$ cat src/rtl/dpm_ecc_scrubber.sv
// Background ECC scrubber for one port of a dual-port ECC memory.
// Walks every address, reads the stored Hamming codeword and decodes it.
// Single-bit errors are corrected and written back. Uncorrectable syndromes
// are only counted. The memory port is shared with host traffic through a
// request/grant handshake.
//
// Ports:
//   i_clk, i_rst     clock, asynchronous active-high reset
//   i_start          pulse, begins a pass from address 0 (ignored while busy)
//   i_continuous     restart from address 0 after each pass
//   i_grant          port granted to the scrubber this cycle
//   o_req            scrubber wants the memory port
//   o_mem_en/we      memory port enable / write enable (only with grant)
//   o_mem_addr       memory address
//   o_mem_din        corrected codeword during write-back, else 0
//   i_mem_dout       codeword read from memory, READ_LATENCY after accept
//   o_busy, o_done   pass in progress / one-cycle end-of-pass pulse
//   o_corr_count     corrected single-bit errors, saturating
//   o_uncorr_count   uncorrectable words seen, saturating
//
// state   | meaning
// IDLE    | waiting for i_start
// RD_REQ  | requesting the port for a read of the current address
// RD_WAIT | read accepted, waiting out the memory latency
// CHECK   | decode captured word, update counters
// WR_REQ  | requesting the port to write back the corrected word
// NEXT    | advance address or finish the pass
module dpm_ecc_scrubber #(
  parameter int WIDTH        = 8,
  parameter int CODE_WIDTH   = 12,
  parameter int ADDR_WIDTH   = 5,
  parameter int READ_LATENCY = 5,
  parameter int CNT_WIDTH    = 8
) (
  input  logic                  i_clk,
  input  logic                  i_rst,
  input  logic                  i_start,
  input  logic                  i_continuous,
  input  logic                  i_grant,
  output logic                  o_req,
  output logic                  o_mem_en,
  output logic                  o_mem_we,
  output logic [ADDR_WIDTH-1:0] o_mem_addr,
  output logic [CODE_WIDTH-1:0] o_mem_din,
  input  logic [CODE_WIDTH-1:0] i_mem_dout,
  output logic                  o_busy,
  output logic                  o_done,
  output logic [CNT_WIDTH-1:0]  o_corr_count,
  output logic [CNT_WIDTH-1:0]  o_uncorr_count
);

  localparam int DEPTH = 2**ADDR_WIDTH;
  // One syndrome bit per parity bit.
  localparam int SYN_W = CODE_WIDTH - WIDTH;
  localparam int LAT_W = (READ_LATENCY > 1) ? $clog2(READ_LATENCY) : 1;

  typedef enum logic [2:0] {IDLE, RD_REQ, RD_WAIT, CHECK, WR_REQ, NEXT} state_t;

  state_t                state;
  logic [ADDR_WIDTH-1:0] addr;
  logic [LAT_W-1:0]      lat_cnt;
  logic [CODE_WIDTH-1:0] rd_word;
  logic [CODE_WIDTH-1:0] fix_word;
  logic [SYN_W-1:0]      syn;
  logic [CODE_WIDTH-1:0] flip_mask;
  logic                  correctable;

  // Syndrome is the XOR of the (1-based) positions of all set bits; a
  // correctable syndrome names the position of the flipped bit directly.
  always_comb begin
    syn       = '0;
    flip_mask = '0;
    for (int k = 0; k < CODE_WIDTH; k++) begin
      if (rd_word[k]) syn = syn ^ SYN_W'(k + 1);
    end
    for (int k = 0; k < CODE_WIDTH; k++) begin
      flip_mask[k] = (syn == SYN_W'(k + 1));
    end
    correctable = (syn != '0) && (syn <= SYN_W'(CODE_WIDTH));
  end

  always_ff @(posedge i_clk or posedge i_rst) begin
    if (i_rst) begin
      state          <= IDLE;
      addr           <= '0;
      lat_cnt        <= '0;
      rd_word        <= '0;
      fix_word       <= '0;
      o_corr_count   <= '0;
      o_uncorr_count <= '0;
    end else begin
      case (state)
        IDLE: begin
          if (i_start) begin
            o_corr_count   <= '0;
            o_uncorr_count <= '0;
            addr           <= '0;
            state          <= RD_REQ;
          end
        end
        RD_REQ: begin
          if (i_grant) begin
            lat_cnt <= LAT_W'(READ_LATENCY - 1);
            state   <= RD_WAIT;
          end
        end
        RD_WAIT: begin
          // Capture lands exactly READ_LATENCY edges after the accepting edge.
          if (lat_cnt == '0) begin
            rd_word <= i_mem_dout;
            state   <= CHECK;
          end else begin
            lat_cnt <= lat_cnt - LAT_W'(1);
          end
        end
        CHECK: begin
          fix_word <= rd_word ^ flip_mask;
          if (correctable) begin
            if (o_corr_count != '1) o_corr_count <= o_corr_count + CNT_WIDTH'(1);
            state <= WR_REQ;
          end else begin
            if (syn != '0 && o_uncorr_count != '1)
              o_uncorr_count <= o_uncorr_count + CNT_WIDTH'(1);
            state <= NEXT;
          end
        end
        WR_REQ: begin
          if (i_grant) state <= NEXT;
        end
        NEXT: begin
          if (addr != ADDR_WIDTH'(DEPTH - 1)) begin
            addr  <= addr + ADDR_WIDTH'(1);
            state <= RD_REQ;
          end else begin
            addr  <= '0;
            state <= i_continuous ? RD_REQ : IDLE;
          end
        end
        default: state <= IDLE;
      endcase
    end
  end

  // Port strobes follow grant combinationally so a grant is used the same
  // cycle; the state register dropping on reset kills any pending write.
  assign o_req      = (state == RD_REQ) || (state == WR_REQ);
  assign o_mem_en   = o_req && i_grant;
  assign o_mem_we   = (state == WR_REQ) && i_grant;
  assign o_mem_addr = addr;
  assign o_mem_din  = o_mem_we ? fix_word : '0;
  assign o_busy     = (state != IDLE);
  assign o_done     = (state == NEXT) && (addr == ADDR_WIDTH'(DEPTH - 1));

endmodule

$ cat config.mk
export PLATFORM = asap7
export DESIGN_NAME = dpm_ecc_scrubber
export DESIGN_NICKNAME = d
export VERILOG_FILES = /design/src/rtl/dpm_ecc_scrubber.sv
export SDC_FILE = /design/constraint.sdc
export NUM_CORES = 1
export LEC_CHECK = 0
export BUFFER_PORTS_ARGS = -buffer_cell BUFx2_ASAP7_75t_R
export CAP_MARGIN = 0
export CORE_MARGIN = 0.5
export CORE_UTILIZATION = 45
export CORNER = TC
export CTS_CLUSTER_DIAMETER = 15
export CTS_CLUSTER_SIZE = 28
export DETAILED_ROUTE_END_ITERATION = 6
export PLACE_DENSITY = 0.67
export SLEW_MARGIN = 20
export SYNTH_ARGS = -nofsm -noshare
export SYNTH_HDL_FRONTEND = slang
export SYNTH_SLANG_ARGS = --single-unit
$ cat constraint.sdc
# times in ps, capacitances in fF
create_clock -name i_clk -period 1010 [get_ports i_clk]
set_input_delay 202 -clock i_clk [delete_from_list [all_inputs] [get_ports i_clk]]
set_output_delay 202 -clock i_clk [all_outputs]
set_load 2 [all_outputs]
$ cat asap7_excerpts/config.mk
# Some lines of asap7/config.mk
# The design's config.mk overrides what is set with ?=.
export DONT_USE_CELLS          = *x1p*_ASAP7* *xp*_ASAP7*
export DONT_USE_CELLS          += SDF* ICG*
export PLACE_DENSITY ?= 0.60
export MIN_ROUTING_LAYER       ?= M2
export MIN_CLK_ROUTING_LAYER   ?= M4
export MAX_ROUTING_LAYER       ?= M7
$ cat asap7_excerpts/tech.lef
# Some lines of asap7/lef/asap7_tech_1x_201209.lef
LAYER M1
  TYPE ROUTING ;
  DIRECTION VERTICAL ;
  PITCH 0.036 ;
  WIDTH 0.018 ;
END M1
LAYER M2
  TYPE ROUTING ;
  DIRECTION HORIZONTAL ;
  WIDTH 0.018 ;
  PITCH 0.045 0.036 ;
END M2
LAYER M3
  TYPE ROUTING ;
  DIRECTION VERTICAL ;
  PITCH 0.036 ;
  WIDTH 0.018 ;
END M3
LAYER M4
  TYPE ROUTING ;
  DIRECTION HORIZONTAL ;
  PITCH 0.048 ;
  WIDTH 0.024 ;
END M4
LAYER M5
  TYPE ROUTING ;
  DIRECTION VERTICAL ;
  PITCH 0.048 ;
  WIDTH 0.024 ;
END M5
LAYER M6
  TYPE ROUTING ;
  DIRECTION HORIZONTAL ;
  PITCH 0.064 ;
  WIDTH 0.032 ;
END M6
LAYER M7
  TYPE ROUTING ;
  DIRECTION VERTICAL ;
  PITCH 0.064 ;
  WIDTH 0.032 ;
  TYPE ROUTING ;
  DIRECTION VERTICAL ;
END M7
# Some lines of asap7/lef/asap7sc7p5t_28_R_1x_220121a.lef
SITE asap7sc7p5t
  CLASS CORE ;
  SIZE 0.054 BY 0.270 ;
END asap7sc7p5t
$ cat asap7_excerpts/setRC.tcl
# Some lines of asap7/setRC.tcl
# kohm/um and fF/um, for estimates until the routed wires are extracted.
set_layer_rc -layer M2 -resistance 4.62311E-02 -capacitance 1.84542E-01
set_layer_rc -layer M3 -resistance 3.63251E-02 -capacitance 1.53955E-01
set_layer_rc -layer M4 -resistance 2.03083E-02 -capacitance 1.89434E-01
set_layer_rc -layer M5 -resistance 1.93005E-02 -capacitance 1.71593E-01
set_layer_rc -layer M6 -resistance 1.18619E-02 -capacitance 1.76146E-01
set_layer_rc -layer M7 -resistance 1.25311E-02 -capacitance 1.47030E-01
set_wire_rc -signal -resistance 3.23151E-02 -capacitance 1.73323E-01
set_wire_rc -clock -resistance 5.13971E-02 -capacitance 1.44549E-01
$ cat asap7_excerpts/cells.lib
/* An excerpt, not the whole library; the values are those that the flow read. It holds, for a
   selection of cell families, the type with the most total area after synthesis of the first run.
   Some cells of the worst setup path after synthesis of the first run are included. Some of that
   path's arcs have their delay table, in full. Units and nominal conditions, the same in each file,
   are given once. Everything else is left out. */
/* asap7/lib/NLDM/asap7sc7p5t_AO_RVT_TT_nldm_211120.lib.gz */
library (asap7sc7p5t_AO_RVT_TT_nldm_211120) {
  delay_model : table_lookup;
  capacitive_load_unit (1,ff);
  leakage_power_unit : "1pW";
  time_unit : "1ps";
  voltage_unit : "1V";
  nom_temperature : 25;
  nom_voltage : 0.7;
  operating_conditions (PVT_0P7V_25C) {
    process : 1;
    temperature : 25;
    voltage : 0.7;
  }
  cell (AO21x1_ASAP7_75t_R) {
    area : 0.08748;
    leakage_power () {
      value : 121.333;
    }
    pin (Y) {
      direction : output;
      function : "(A1 * A2) + (B)";
      max_capacitance : 46.08;
    }
    pin (A1) {
      direction : input;
      capacitance : 0.556025;
    }
    pin (A2) {
      direction : input;
      capacitance : 0.57002;
    }
    pin (B) {
      direction : input;
      capacitance : 0.570737;
    }
  }
}
/* asap7/lib/NLDM/asap7sc7p5t_INVBUF_RVT_TT_nldm_220122.lib.gz */
library (asap7sc7p5t_INVBUF_RVT_TT_nldm_211120) {
  lu_table_template (delay_template_7x7_x1) {
    variable_1 : input_net_transition;
    variable_2 : total_output_net_capacitance;
  }
  cell (BUFx2_ASAP7_75t_R) {
    area : 0.0729;
    pin (Y) {
      direction : output;
      function : "A";
      max_capacitance : 92.16;
      timing () {
        related_pin : "A";
        timing_sense : positive_unate;
        timing_type : combinational;
        cell_fall (delay_template_7x7_x1) {
          index_1 ("5, 10, 20, 40, 80, 160, 320");
          index_2 ("1.44, 2.88, 5.76, 11.52, 23.04, 46.08, 92.16");
          values ( \
            "18.469, 21.5177, 26.7805, 36.4587, 55.2937, 92.8053, 167.651", \
            "20.1543, 23.2247, 28.4881, 38.1668, 57.0363, 94.5265, 169.396", \
            "23.8343, 26.8191, 32.0155, 41.7962, 60.6564, 98.2173, 173.081", \
            "30.2713, 33.4216, 38.7057, 48.4234, 67.1997, 104.667, 179.54", \
            "39.1506, 42.5447, 48.1008, 57.9234, 76.8625, 114.324, 189.127", \
            "51.4428, 55.2048, 61.1634, 71.2342, 90.1515, 127.804, 202.553", \
            "67.8243, 72.1925, 78.8022, 89.4095, 108.375, 145.638, 220.33" \
          );
        }
      }
    }
    pin (A) {
      direction : input;
      capacitance : 0.534279;
    }
  }
  cell (INVx1_ASAP7_75t_R) {
    area : 0.04374;
    pin (Y) {
      direction : output;
      function : "!A";
      max_capacitance : 46.08;
      timing () {
        related_pin : "A";
        timing_sense : negative_unate;
        timing_type : combinational;
        cell_fall (delay_template_7x7_x1) {
          index_1 ("5, 10, 20, 40, 80, 160, 320");
          index_2 ("0.72, 1.44, 2.88, 5.76, 11.52, 23.04, 46.08");
          values ( \
            "6.00518, 8.39622, 13.0781, 22.4237, 41.1426, 78.379, 153.031", \
            "7.71302, 10.1596, 14.8368, 24.1492, 42.761, 80.0613, 154.617", \
            "10.1061, 13.3743, 18.4017, 27.697, 46.399, 83.5346, 158.105", \
            "13.269, 17.8226, 24.5832, 35.049, 53.655, 90.7296, 165.181", \
            "17.3575, 23.7179, 33.1966, 47.1425, 68.0362, 105.158, 179.514", \
            "22.5185, 31.2389, 44.3655, 63.7283, 92.1292, 134.491, 208.906", \
            "28.6074, 40.4989, 58.5851, 85.3283, 124.678, 182.428, 267.697" \
          );
        }
      }
    }
    pin (A) {
      direction : input;
      capacitance : 0.619928;
    }
  }
}
/* asap7/lib/NLDM/asap7sc7p5t_SEQ_RVT_TT_nldm_220123.lib */
library (asap7sc7p5t_SEQ_RVT_TT_nldm_220123) {
  cell (DFFASRHQNx1_ASAP7_75t_R) {
    area : 0.37908;
    leakage_power () {
      value : 288.555;
    }
    pin (QN) {
      direction : output;
      function : "IQN";
      max_capacitance : 46.08;
    }
    pin (CLK) {
      direction : input;
      capacitance : 0.462899;
    }
    pin (D) {
      direction : input;
      capacitance : 0.561679;
    }
    pin (RESETN) {
      direction : input;
      capacitance : 0.73979;
    }
    pin (SETN) {
      direction : input;
      capacitance : 1.07945;
    }
    ff (IQN,IQNN) {
      clear : "!SETN";
      clocked_on : "CLK";
      next_state : "!D";
      preset : "!RESETN";
    }
  }
}
/* asap7/lib/NLDM/asap7sc7p5t_SIMPLE_RVT_TT_nldm_211120.lib.gz */
library (asap7sc7p5t_SIMPLE_RVT_TT_nldm_211120) {
  lu_table_template (delay_template_7x7_x1) {
    variable_1 : input_net_transition;
    variable_2 : total_output_net_capacitance;
  }
  cell (NOR2x1_ASAP7_75t_R) {
    area : 0.08748;
    leakage_power () {
      value : 82.0628;
    }
    pin (Y) {
      direction : output;
      function : "(!A * !B)";
      max_capacitance : 46.08;
      timing () {
        related_pin : "B";
        timing_sense : negative_unate;
        timing_type : combinational;
        cell_rise (delay_template_7x7_x1) {
          index_1 ("5, 10, 20, 40, 80, 160, 320");
          index_2 ("0.72, 1.44, 2.88, 5.76, 11.52, 23.04, 46.08");
          values ( \
            "8.21993, 11.1629, 16.8677, 28.0452, 50.4656, 95.2178, 184.709", \
            "9.71345, 12.7294, 18.3724, 29.6078, 52.0548, 96.8005, 186.4", \
            "12.2779, 15.8252, 21.623, 32.8967, 55.2697, 99.886, 189.438", \
            "15.6756, 20.4139, 27.8606, 39.4473, 61.8779, 106.531, 195.971", \
            "19.9003, 26.358, 36.3008, 51.8688, 75.5422, 120.47, 208.914", \
            "25.2662, 33.8815, 47.4124, 68.0857, 99.8104, 147.629, 237.408", \
            "31.9081, 43.0836, 61.2083, 89.1961, 132.093, 195.567, 292.277" \
          );
        }
      }
    }
    pin (A) {
      direction : input;
      capacitance : 1.00136;
    }
    pin (B) {
      direction : input;
      capacitance : 1.01718;
    }
  }
  cell (XNOR2x2_ASAP7_75t_R) {
    area : 0.16038;
    leakage_power () {
      value : 236.537;
    }
    pin (Y) {
      direction : output;
      function : "(A * B) + (!A * !B)";
      max_capacitance : 92.16;
    }
    pin (A) {
      direction : input;
      capacitance : 0.972655;
    }
    pin (B) {
      direction : input;
      capacitance : 0.940348;
    }
  }
}
# Word level (Yosys, flattened, before mapping)
# Cells that the tools add are included.
# op_classes
addsub	4
n_lt_le_gt_ge	1
eq_ne	30
n_mux	34
bitwise_logic	12
n_reduce_logical	19
# ops
op	n
$mux W8	5
$pmux W8 S2	2
$mux W3	10
$eq A4 B4 Y1 const B	5
$mux W4	5
$ne A2 B2 Y1 const B	9
$pmux W3 S6	1
$add A8 B1 Y8 const B	2
$eq A4 B3 Y1 const B	4
$ne A8 B8 Y1 const B	2
$mux W12	1
$not A2 Y2	6
$reduce_and A4 Y1	3
$xor A12 B12 Y12	1
$mux W5	2
$pmux W5 S2	1
$eq A4 B2 Y1 const B	2
$eq A3 B2 Y1 const B	2
$eq A3 B3 Y1 const B	2
$logic_not A3 Y1	2
$not A3 Y3	2
$pmux W3 S2	1
$reduce_bool A2 Y1	3
$add A5 B1 Y5 const B	1
15 further kinds	26
# word_totals
register_bits	51
inputBits	17
out_inout_bits	38

# Depth between registers and ports, before layout
# Gate-level depths: netlist of the first run.
# logic_depth
depth_word	25
depth_mapped	8
ltp_nobuf	7

# Worst setup path before layout of the first run
# OpenSTA, ideal clock, no wires.
# synth_path
path_type	in2out
start	input port i_grant
end	output port o_mem_din[10]
t_arrival_ps	311.0
path_slack_ps	497.0
path_stages	4
n_path_buf	1
cell_sequence	INVx1 > OR3x1 > BUFx2 > NOR2x1
# synth_via
elab_chain_len	2
# synth_rtl
element	line_no	rtl
start, declared	39	input logic i_grant,
$logic_and A1 B1 Y1	148	assign o_mem_we = (state == WR_REQ) && i_grant;
$mux W12	150	assign o_mem_din = o_mem_we ? fix_word : '0;
end, declared	44	output logic [CODE_WIDTH-1:0] o_mem_din,
# Every way passes these cells.

# Worst setup path after layout of the first run
# layout_path
start	input port i_grant
end	output port o_mem_en
# layout_via
elab_chain_len	1
# layout_rtl
element	line_no	rtl
$logic_and A1 B1 Y1	147	assign o_mem_en = o_req && i_grant;
end, declared	41	output logic o_mem_en,
# Every way passes these cells.

# The excerpt's cells in the synthesized netlist of the first run
# synth_cells_by_type
lib_cell	n	total_area_um2
DFFASRHQNx1	51	19.333
XNOR2x2	20	3.208
NOR2x1	31	2.712
AO21x1	29	2.537
INVx1	35	1.531
BUFx2	9	0.656
types not in the excerpt (26)	146	15.411
total	321	45.388

# Cell delays on the worst setup path before layout of the first run
# OpenSTA, ideal clock, no wires.
# synth_path_start
path_type	in2out
port_arrival_ps	202.0
# synth_arcs
lib_cell	arc	edge_in_out	in_slew_ps	fanout	load_cap_fF	arc_delay_ps	t_out_ps
INVx1	A to Y	rise to fall	0.0	2	1.03	5.3	207.3
OR3x1	B to Y	fall to fall	8.0	4	3.18	38.7	246.0
BUFx2	A to Y	fall to fall	28.2	10	10.15	42.2	288.2
NOR2x1	B to Y	fall to rise	38.2	1	2.00	22.8	311.0
# synth_capture
t_arrival_ps	311.0
required_time_ps	808.0
path_slack_ps	497.0

==> results of run 1 <==
==> metal layers <==
metal / global-route usage, % / routed length [microns] / up-vias
M1: - / - / 1202
M6: 0 / 0 / 0
M4: 2.27 / 51 / 40
M7: 0 / 0 / -
M2: 18.7 / 309 / 1715
M3: 15.1 / 371 / 143
M5: 2.45 / 25 / 0
==> power by group through the flow <==
stage                     Clock, mW  Sequential, mW  Combinational [mW]
after floorplan                   0          0.0973               0.281
after global placement            0           0.104               0.304
after detailed placement          0           0.104               0.306
after CTS                    0.0312           0.102               0.307
after global routing         0.0328           0.104               0.320
final                        0.0306           0.102               0.305
==> area by class of cell <==
cell class / instances / area, sq um / area share [%]
inverter: 35 / 1.55 / 2.87
timing repair buffer: 55 / 4.02 / 7.47
sequential: 51 / 19.3 / 35.9
tap: 74 / 2.16 / 4.01
tie: 51 / 2.23 / 4.14
multi-input combinational: 225 / 23.8 / 44.2
clock buffer: 7 / 0.744 / 1.38
==> critical path, cell delays in order <==
cell and delay (ps):
BUFx2_ASAP7_75t_R 15, INVx1_ASAP7_75t_R 10, OR3x1_ASAP7_75t_R 76, INVx1_ASAP7_75t_R 31, OR2x2_ASAP7_75t_R 26, BUFx2_ASAP7_75t_R 20
==> synth_stat cells (all sizes together) (6+ instances only) <==
cell type	number
DFFASRHQN	51
INV	35
NOR2	31
AO21	30
AND2	27
XNOR2	25
NAND2	20
OA21	19
OR3	14
AND3	9
BUF	9
OR2	7
XOR2	7
OR4	6
==> cell families (layout without fill, tap and decap cells) <==
family	after synthesis	count (layout)	synth area share, %
buffers and inverters	44	97	4.82
AND/OR/NAND/NOR	122	122	24.3
other	1	51	0.0964
XOR/XNOR	32	32	11.5
flip-flops	51	51	42.6
AO/OA/AOI/OAI	71	71	16.7
==> stage by stage <==
stage	std cells	hold WS, ps	instance area [sq um]
final	498	57.5	53.9
after global routing	498	60.1	53.9
after CTS	498	57.3	53.9
after detailed placement	491	60.3	53.1
after global placement	491	59.9	53.1
after floorplan	371	58.0	47.6
==> cells in the final DEF, fill, tap and decap left out, types with 2 or more instances in the layout <==
cell type / instances
AOI211x1_ASAP7_75t_R: 2
OR3x1_ASAP7_75t_R: 14
NAND2x1_ASAP7_75t_R: 19
OAI21x1_ASAP7_75t_R: 5
BUFx2_ASAP7_75t_R: 59
OR2x2_ASAP7_75t_R: 7
DFFASRHQNx1_ASAP7_75t_R: 51
NOR2x1_ASAP7_75t_R: 31
AND4x1_ASAP7_75t_R: 4
AOI21x1_ASAP7_75t_R: 4
OR4x1_ASAP7_75t_R: 6
OA211x2_ASAP7_75t_R: 2
XNOR2x2_ASAP7_75t_R: 20
AND2x2_ASAP7_75t_R: 27
TIEHIx1_ASAP7_75t_R: 51
XNOR2x1_ASAP7_75t_R: 5
INVx1_ASAP7_75t_R: 34
AND5x1_ASAP7_75t_R: 3
AO21x1_ASAP7_75t_R: 29
OA21x2_ASAP7_75t_R: 19
AO32x1_ASAP7_75t_R: 3
AND3x1_ASAP7_75t_R: 9
XOR2x2_ASAP7_75t_R: 7
==> worst min-delay path by stage <==
stage,slack (ps),from,to
after detailed placement,60,lat_cnt[2],lat_cnt[1]
after global routing,60,lat_cnt[2],lat_cnt[1]
after floorplan,58,o_uncorr_count[3],o_uncorr_count[3]
after global placement,60,lat_cnt[2],lat_cnt[1]
final,57,lat_cnt[2],lat_cnt[1]
after CTS,57,lat_cnt[2],lat_cnt[1]
==> sequential cells by signal, summed over array words and instances (netlist names) <==
name and count:
o_corr_count 8, o_mem_addr 5, lat_cnt 3, state 3, fix_word 12, o_uncorr_count 8
rd_word 12
==> qor.txt, run 1 <==
RUN STATUS
------------------------------------------------------------------------------------------
Outcome                                                                          completed

TIMING
------------------------------------------------------------------------------------------
Worst path setup slack after routing                                                428 ps
Final setup fails                                                                        0
Min Clock Period, post-route                                                        582 ps
Aggregate negative setup slack                                                        0 ps
Achievable clock frequency                                                        1720 MHz
Total count of hold-check failures in the final report                                   0
Tightest Pin Transition                                                             221 ps
Setup repair after global routing missed its margin                                  false
Post-route fraction of the period consumed by the critical path                      57.6%
Normalized max-slew margin                                                           30.9%
Clock tree skew after final layout                                                 6.33 ps
Final number of max-transition violations                                                0

CLOCKING
------------------------------------------------------------------------------------------
Clock tree from TritonCTS                                                            built
Buffers inserted during post-CTS setup optimization                                      0
Htree depth                                                                              2
Clock latency reported for the late side of the worst-skew pair                      59 ps
Hold-fix buffers, CTS                                                                    0
Clock edge transition at the registers on the reported setup and hold paths          41 ps
Clock tree root buffer cell                                                   BUFx2_ASAP7_75t_R
Total clock buffers created by CTS                                                       5
Post-cts resize count                                                                    0
Sink Count                                                                              51
Maximum count of clock buffers along a single path                                       2

PWR
------------------------------------------------------------------------------------------
Int Pwr                                                                           0.248 mW
Areal power density over the cells                                            8130 nW/um^2
Fraction of power spent switching nets                                               43.3%
Leakage power of the design                                                        38.0 nW
Portion of total power attributed to sequential cells                                23.3%
Share of power burned in the clock network                                            7.0%
Sum of internal, switching and leakage power                                      0.438 mW
Total net switching power                                                         0.189 mW
Comb pwr share                                                                       69.7%
Maximum VDD drop                                                                 0.00317 V

PLACEMENT
------------------------------------------------------------------------------------------
Final weighted congestion in routability-driven placement                            0.513
Worst setup timing slack at the placement stage                                     424 ps
HPWL Detailed                                                                  568 microns
Buffers on Ports                                                                        54

FINISH
------------------------------------------------------------------------------------------
Ant diodes                                                                               0
Number of nets in the final layout                                                     441
Fill cells                                                                             573
Area growth from synthesis to layout                                                 18.7%
Fraction of final layout cells sized beyond drive strength 1                         35.1%
Post-route core utilization                                                          54.0%

FLOORPLAN
------------------------------------------------------------------------------------------
Vert. Die Dim                                                                 11.0 microns
Initial standard-cell utilization of the core                                        45.5%
Die width                                                                     11.0 microns
Std-Cell Rows                                                                           37
Area of the core region                                                         99.8 sq um
IO Count                                                                                55
Die area                                                                         122 sq um

DETAILED ROUTING
------------------------------------------------------------------------------------------
Number of detailed-route iterations in the first pass                                    3
Via density                                                                           6.22
Starting DRC count in detailed routing                                                  98
Final routed DRC violation total                                                         0
WL/cell                                                                       1.52 microns
Wirelength, routed                                                             757 microns
Via count                                                                             3100
Antenna Violating Nets Remaining                                                         0

GLOBAL ROUTE
------------------------------------------------------------------------------------------
Maximum number of pins on one net before global-route repair                            52
Vias in the first global route                                                        2815
Wire length of the first global-routing pass                                       1.24 mm
Sum of overflow across all layers after global routing                                   0
Total routing usage reported by global routing                                       7.81%

WORST SETUP PATH
------------------------------------------------------------------------------------------
Start point of the critical path                                                   i_grant
Worst reg2reg setup slack                                                           637 ps
Cell depth of the worst flop-to-flop path                                                7
CP Max Fanout                                                                           13
Crit start category                                                              input pin
Reg-to-reg endpoint                                                           o_uncorr_count[7]
Setup crit end                                                                    o_mem_en
Kind of end point of the critical path                                         output port
Arr. time, crit path                                                                380 ps
Beginning of the worst register-to-register path                                  state[0]
Required time reported for the critical path endpoint                               808 ps
Critical path class                                                                 in2out

SYNTHESIS
------------------------------------------------------------------------------------------
Post-Synthesis Cell Area                                                        45.4 sq um
Share of async-settable or async-resettable flops after synthesis                     100%
Instance count of the mapped netlist                                                   321
Library cell occupying the most area in the post-synthesis netlist            DFFASRHQNx1_ASAP7_75t_R
Part of the Yosys area used for sequential elements                                  42.6%
Post-synth top flop                                                           DFFASRHQNx1_ASAP7_75t_R
Fraction of post-synthesis cell area in the top cell type by area                    42.6%
Top cells by area in the synthesized netlist                                  DFFASRHQNx1_ASAP7_75t_R, XNOR2x2_ASAP7_75t_R, NOR2x1_ASAP7_75t_R
Number of warnings issued by yosys                                                       1
Mean post-synth cell area                                                      0.141 sq um
FF+latch count, synth                                                                   51
Count of unique library cells instantiated by Yosys                                     32

WORST HOLD PATH
------------------------------------------------------------------------------------------
Cells on Worst Hold Path                                                                 1
Class of the tightest hold or removal check                                        reg2reg

JOB
------------------------------------------------------------------------------------------
Max_cap viols                                                                            0

Note: power is estimated with default switching activity, not from simulation.
==> inputs of run 2 (changes only) <==
- PLACE_DENSITY: 0.67 -> 0.7
- clock period: 1010 -> 515 ps (I/O delays scaled with it)
==> run 2 against run 1 <==
  * Core utilization grew 0.073 points
  * Register-to-register slack lost 480 ps
  * Worst hold slack gained 0.50 ps
  * Die area stayed put
  * Critical endpoint unchanged
  * Flip-flop and latch count did not move
  * Via count fell by 3.2%
  * Setup slack lost 360 ps
==> qor.txt, run 2 (synthesized netlist as in run 1, its figures left out) <==
TIMING
------------------------------------------------------------------------------------------
Achievable clock frequency                                                        2250 MHz
Total count of hold-check failures in the final report                                   0
Tightest Pin Transition                                                             221 ps
Final setup fails                                                                        0
Aggregate negative setup slack                                                        0 ps
Clock tree skew after final layout                                                 6.49 ps
Fin Hold WS                                                                        58.0 ps
Normalized max-slew margin                                                           30.9%
Setup repair after global routing missed its margin                                  false
Post-route fraction of the period consumed by the critical path                      86.4%
Min Clock Period, post-route                                                        445 ps
Final number of max-transition violations                                                0

DETAILED ROUTING
------------------------------------------------------------------------------------------
Number of detailed-route iterations in the first pass                                    3
Via count                                                                             3001
Topmost layer with routed signal wires                                                  M5
Final routed DRC violation total                                                         0
Starting DRC count in detailed routing                                                  92
Antenna Violating Nets Remaining                                                         0
Via density                                                                           6.01
DR WL M3                                                                       373 microns
Total length of routed M4 wires                                                 43 microns
Wl on M2                                                                       316 microns
WL/cell                                                                       1.52 microns
Wirelength, routed                                                             760 microns

FINISH
------------------------------------------------------------------------------------------
Finished Layout Cells                                                                  499
Storage element area                                                            19.3 sq um
Top library cells by usage in the layout, fill and taps aside                 BUFx2_ASAP7_75t_R, DFFASRHQNx1_ASAP7_75t_R, TIEHIx1_ASAP7_75t_R
Fraction of final layout cells sized beyond drive strength 1                         35.3%
Area growth from synthesis to layout                                                 18.8%
Fill cells                                                                             572
Area of the multi-input gates                                                   23.8 sq um
Number of nets in the final layout                                                     441
Registers with the most flip-flops                                            fix_word x12, rd_word x12
Leading cell type in the layout, fill and taps excluded                       BUFx2_ASAP7_75t_R
Ant diodes                                                                               0

CLOCKING
------------------------------------------------------------------------------------------
Clock edge transition at the registers on the reported setup and hold paths          44 ps
Buffers inserted during post-CTS setup optimization                                      0
Maximum count of clock buffers along a single path                                       2
Clock tree from TritonCTS                                                            built
Htree depth                                                                              2
Post-cts resize count                                                                    0
Clock tree root buffer cell                                                   BUFx2_ASAP7_75t_R
Total clock buffers created by CTS                                                       5
Sink Count                                                                              51
Clock latency reported for the late side of the worst-skew pair                      59 ps
Hold-fix buffers, CTS                                                                    0

WORST SETUP PATH
------------------------------------------------------------------------------------------
Cells along the critical path                                                 NAND2x1 > OR3x1 > INVx1 > OR2x2 > BUFx2
Arr. time, crit path                                                                342 ps
Required time reported for the critical path endpoint                               412 ps
Cell family contributing the most delay on the critical path                  simple AND/OR/NAND/NOR gates
Critical path class                                                                reg2out
Kind of end point of the critical path                                         output port
Crit start category                                                                   flop
CP Max Fanout                                                                           13
Slowest cell on the critical path                                             DFFASRHQNx1_ASAP7_75t_R
Delay of the slowest cell on the worst path                                          97 ps
Cell depth of the worst flop-to-flop path                                                7
Count of buffering cells on the critical path with inverters included                    2
Critical Path Stages                                                                     5

WORST HOLD PATH
------------------------------------------------------------------------------------------
Cells on Worst Hold Path                                                                 2
Class of the tightest hold or removal check                                         in2reg

FLOORPLAN
------------------------------------------------------------------------------------------
Initial standard-cell utilization of the core                                        45.5%
Die area                                                                         122 sq um
Std-Cell Rows                                                                           37
Area of the core region                                                         99.8 sq um
Vert. Die Dim                                                                 11.0 microns
IO Count                                                                                55
Die width                                                                     11.0 microns

PWR
------------------------------------------------------------------------------------------
Areal power density over the cells                                            16000 nW/um^2
Maximum VDD drop                                                                 0.00590 V
Leakage power of the design                                                        38.1 nW

PLACEMENT
------------------------------------------------------------------------------------------
Final weighted congestion in routability-driven placement                            0.545
Buffers on Ports                                                                        54
HPWL Detailed                                                                  576 microns
Number of placed cells counting well taps                                              491

JOB
------------------------------------------------------------------------------------------
Max_cap viols                                                                            0

RUN STATUS
------------------------------------------------------------------------------------------
Outcome                                                                          completed

GLOBAL ROUTE
------------------------------------------------------------------------------------------
Total routing usage reported by global routing                                       8.01%
Sum of overflow across all layers after global routing                                   0
Maximum number of pins on one net before global-route repair                            52
Vias in the first global route                                                        2900
Wire length of the first global-routing pass                                       1.28 mm

## run 2: cell types whose count changed in the layout (fill, tap and decap cells not counted), sizes merged
cell,before,now
INV,35,36
## run 2: final timing paths
| path | start | slack, ps | to |
|---|---|---|---|
| worst max register to register | rd_word[8] | 154 | o_corr_count[6] |
| worst min register to register | o_uncorr_count[3] | 59 | o_uncorr_count[3] |
| max in group asynchronous | i_rst | 381 | o_corr_count[2] |
| min in group asynchronous | i_rst | 93 | o_uncorr_count[7] |
| worst min-delay path | i_mem_dout[10] | 58 | rd_word[10] |
| worst max-delay path | state[0] | 70 | o_mem_en |
## run 2: power by group
part	internal (mW)	switching [mW]
registers	0.149	0.0513
logic	0.314	0.286
clock network	0.0254	0.0368
total	0.488	0.375
## run 2: metrics by stage
stage	total power, mW	instance area (sq um)	setup WS (ps)	utilization [%]
6_report	0.862	53.9	70.0	54.0
5_1_grt	0.898	53.9	48.4	54.0
4_1_cts	0.867	53.9	65.1	54.0
3_5_place_dp	0.806	53.1	131	53.2
3_3_place_gp	0.800	53.1	132	53.2
2_1_floorplan	0.742	47.6	174	-
## run 2: final cells by class
class	instances	area share [%]
Clock buffer	7	1.38
Clock inverter	1	0.135
Inverter	35	2.87
Multi-Input combinational cell	225	44.2
Sequential cell	51	35.8
Tap cell	74	4.00
Tie cell	51	4.14
Timing Repair Buffer	55	7.46
## run 2: layer usage
metal,global-route usage [%],vias up
M6,0,0
M2,18.7,1626
M5,2.52,0
M7,0,-
M1,-,1205
M3,16.1,131
M4,2.04,39
==> inputs of run 3 (changes only) <==
- CORE_ASPECT_RATIO: unset -> 1.2
- TNS_END_PERCENT: unset -> 1
==> run 3 against run 2 <==
  * Non-clock buffer count is the same
  * Clock skew shrank 2.5 ps
  * Combinational power grew 0.8%
  * Die area is essentially flat
  * Total power grew 0.79%
  * Wire length shrank 0.53%
  * Setup slack lost 0.62 ps
  * Cell count grew 1.2%
  * Critical path type unchanged
==> qor.txt, run 3 (synthesized netlist as in run 1, its figures left out) <==
GLOBAL ROUTE
------------------------------------------------------------------------------------------
Sum of overflow across all layers after global routing                                   0
Vias in the first global route                                                        2925
Wire length of the first global-routing pass                                       1.29 mm
Maximum number of pins on one net before global-route repair                            52
Total routing usage reported by global routing                                       7.99%

DETAILED ROUTING
------------------------------------------------------------------------------------------
Wirelength, routed                                                             756 microns
Wl on M2                                                                       297 microns
Via density                                                                           6.12
Final routed DRC violation total                                                         0
Number of detailed-route iterations in the first pass                                    4
Total length of routed M4 wires                                                 41 microns
Starting DRC count in detailed routing                                                  96
WL/cell                                                                       1.50 microns
Via count                                                                             3090
Antenna Violating Nets Remaining                                                         0
DR WL M3                                                                       398 microns

FINISH
------------------------------------------------------------------------------------------
Area growth from synthesis to layout                                                 19.3%
Post-route core utilization                                                          54.9%
Number of nets in the final layout                                                     441
Registers with the most flip-flops                                            fix_word x12, rd_word x12
Ant diodes                                                                               0
Fraction of final layout cells sized beyond drive strength 1                         35.3%
Leading cell type in the layout, fill and taps excluded                       BUFx2_ASAP7_75t_R
Top library cells by usage in the layout, fill and taps aside                 BUFx2_ASAP7_75t_R, DFFASRHQNx1_ASAP7_75t_R, TIEHIx1_ASAP7_75t_R

PWR
------------------------------------------------------------------------------------------
Total net switching power                                                         0.376 mW
Areal power density over the cells                                            16100 nW/um^2
Share of power burned in the clock network                                            7.5%
Int Pwr                                                                           0.493 mW
Leakage power of the design                                                        38.1 nW
Portion of total power attributed to sequential cells                                22.9%
Fraction of power spent switching nets                                               43.3%
Comb pwr share                                                                       69.6%
Maximum VDD drop                                                                 0.00611 V

FLOORPLAN
------------------------------------------------------------------------------------------
Die area                                                                         122 sq um
Vert. Die Dim                                                                   12 microns
Die width                                                                     10.2 microns
Initial standard-cell utilization of the core                                        46.1%
Area of the core region                                                         98.6 sq um
Std-Cell Rows                                                                           40
IO Count                                                                                55

TIMING
------------------------------------------------------------------------------------------
Normalized max-slew margin                                                           31.6%
Achievable clock frequency                                                        2240 MHz
Tightest Pin Transition                                                             219 ps
Final setup fails                                                                        0
Setup repair after global routing missed its margin                                  false
Min Clock Period, post-route                                                        446 ps
Clock tree skew after final layout                                                 4.03 ps
Post-route fraction of the period consumed by the critical path                      86.5%
Final number of max-transition violations                                                0
Total count of hold-check failures in the final report                                   0
Aggregate negative setup slack                                                        0 ps

CLOCKING
------------------------------------------------------------------------------------------
Clock tree from TritonCTS                                                            built
Post-cts resize count                                                                    0
Htree depth                                                                              2
Total clock buffers created by CTS                                                       5
Clock edge transition at the registers on the reported setup and hold paths          28 ps
Buffers inserted during post-CTS setup optimization                                      0
Maximum count of clock buffers along a single path                                       2
Clock latency reported for the late side of the worst-skew pair                      58 ps
Clock tree root buffer cell                                                   BUFx4_ASAP7_75t_R
Sink Count                                                                              51
Hold-fix buffers, CTS                                                                    0

RUN STATUS
------------------------------------------------------------------------------------------
Outcome                                                                          completed

WORST SETUP PATH
------------------------------------------------------------------------------------------
Arr. time, crit path                                                                343 ps
Kind of end point of the critical path                                         output port
Required time reported for the critical path endpoint                               412 ps
CP Max Fanout                                                                           13
Critical path class                                                                reg2out
Crit start category                                                                   flop
Worst reg2reg setup slack                                                           142 ps

PLACEMENT
------------------------------------------------------------------------------------------
Buffers on Ports                                                                        54
Final weighted congestion in routability-driven placement                            0.537
HPWL Detailed                                                                  578 microns

WORST HOLD PATH
------------------------------------------------------------------------------------------
Class of the tightest hold or removal check                                        reg2reg

JOB
------------------------------------------------------------------------------------------
Max_cap viols                                                                            0

run 3: critical path, stage by stage, from the launching register on:
cell and delay, ps:
DFFASRHQNx1_ASAP7_75t_R 94, NAND2x1_ASAP7_75t_R 34, OR3x1_ASAP7_75t_R 79, INVx1_ASAP7_75t_R 26, OR2x2_ASAP7_75t_R 29, BUFx2_ASAP7_75t_R 21
run 3: final timing paths:
| path | cells after the start | end | startpoint |
|---|---|---|---|
| hold reg to reg | 1 | fix_word[11] | fix_word[11] |
| min in group asynchronous | 2 | fix_word[2] | i_rst |
| max in group asynchronous | 2 | o_corr_count[5] | i_rst |
| setup / recovery | 5 | o_mem_en | state[0] |
| setup reg to reg | 6 | o_uncorr_count[7] | state[0] |
| hold / removal | 1 | fix_word[11] | fix_word[11] |
run 3: layout make-up:
cell class,count,area [sq um]
Timing Repair Buffer,55,4.02
Multi-Input combinational cell,225,23.8
Tap cell,80,2.33
Fill cell,561,44.4
Sequential cell,51,19.3
Inverter,35,1.55
Tie cell,51,2.23
Clock buffer,8,0.860
run 3: power groups by stage:
stage	clock [mW]	sequential (mW)	combinational [mW]
final	0.0652	0.199	0.605
after detailed placement	0	0.203	0.605
after CTS	0.0668	0.200	0.607
after floorplan	0	0.191	0.551
after global routing	0.0699	0.203	0.633
after global placement	0	0.202	0.602
run 3: through the flow:
step | hold slack [ps] | power [mW] | cell area (sq um) | std cells | setup WS [ps]
floorplan | 58.0 | 0.742 | 47.6 | 371 | 174
global placement | 60.1 | 0.804 | 53.3 | 497 | 131
detailed placement | 60.3 | 0.808 | 53.3 | 497 | 128
CTS | 59.0 | 0.873 | 54.2 | 505 | 67.8
global route | 59.8 | 0.906 | 54.2 | 505 | 50.6
finish | 58.2 | 0.869 | 54.2 | 505 | 69.4
run 3: layer usage:
layer  part of all wire [%]  global-route usage, %
M7                        0                      0
M6                        0                      0
M5                      2.5                   1.91
M4                      5.4                   1.71
M3                       53                   16.9
M2                       39                   18.5
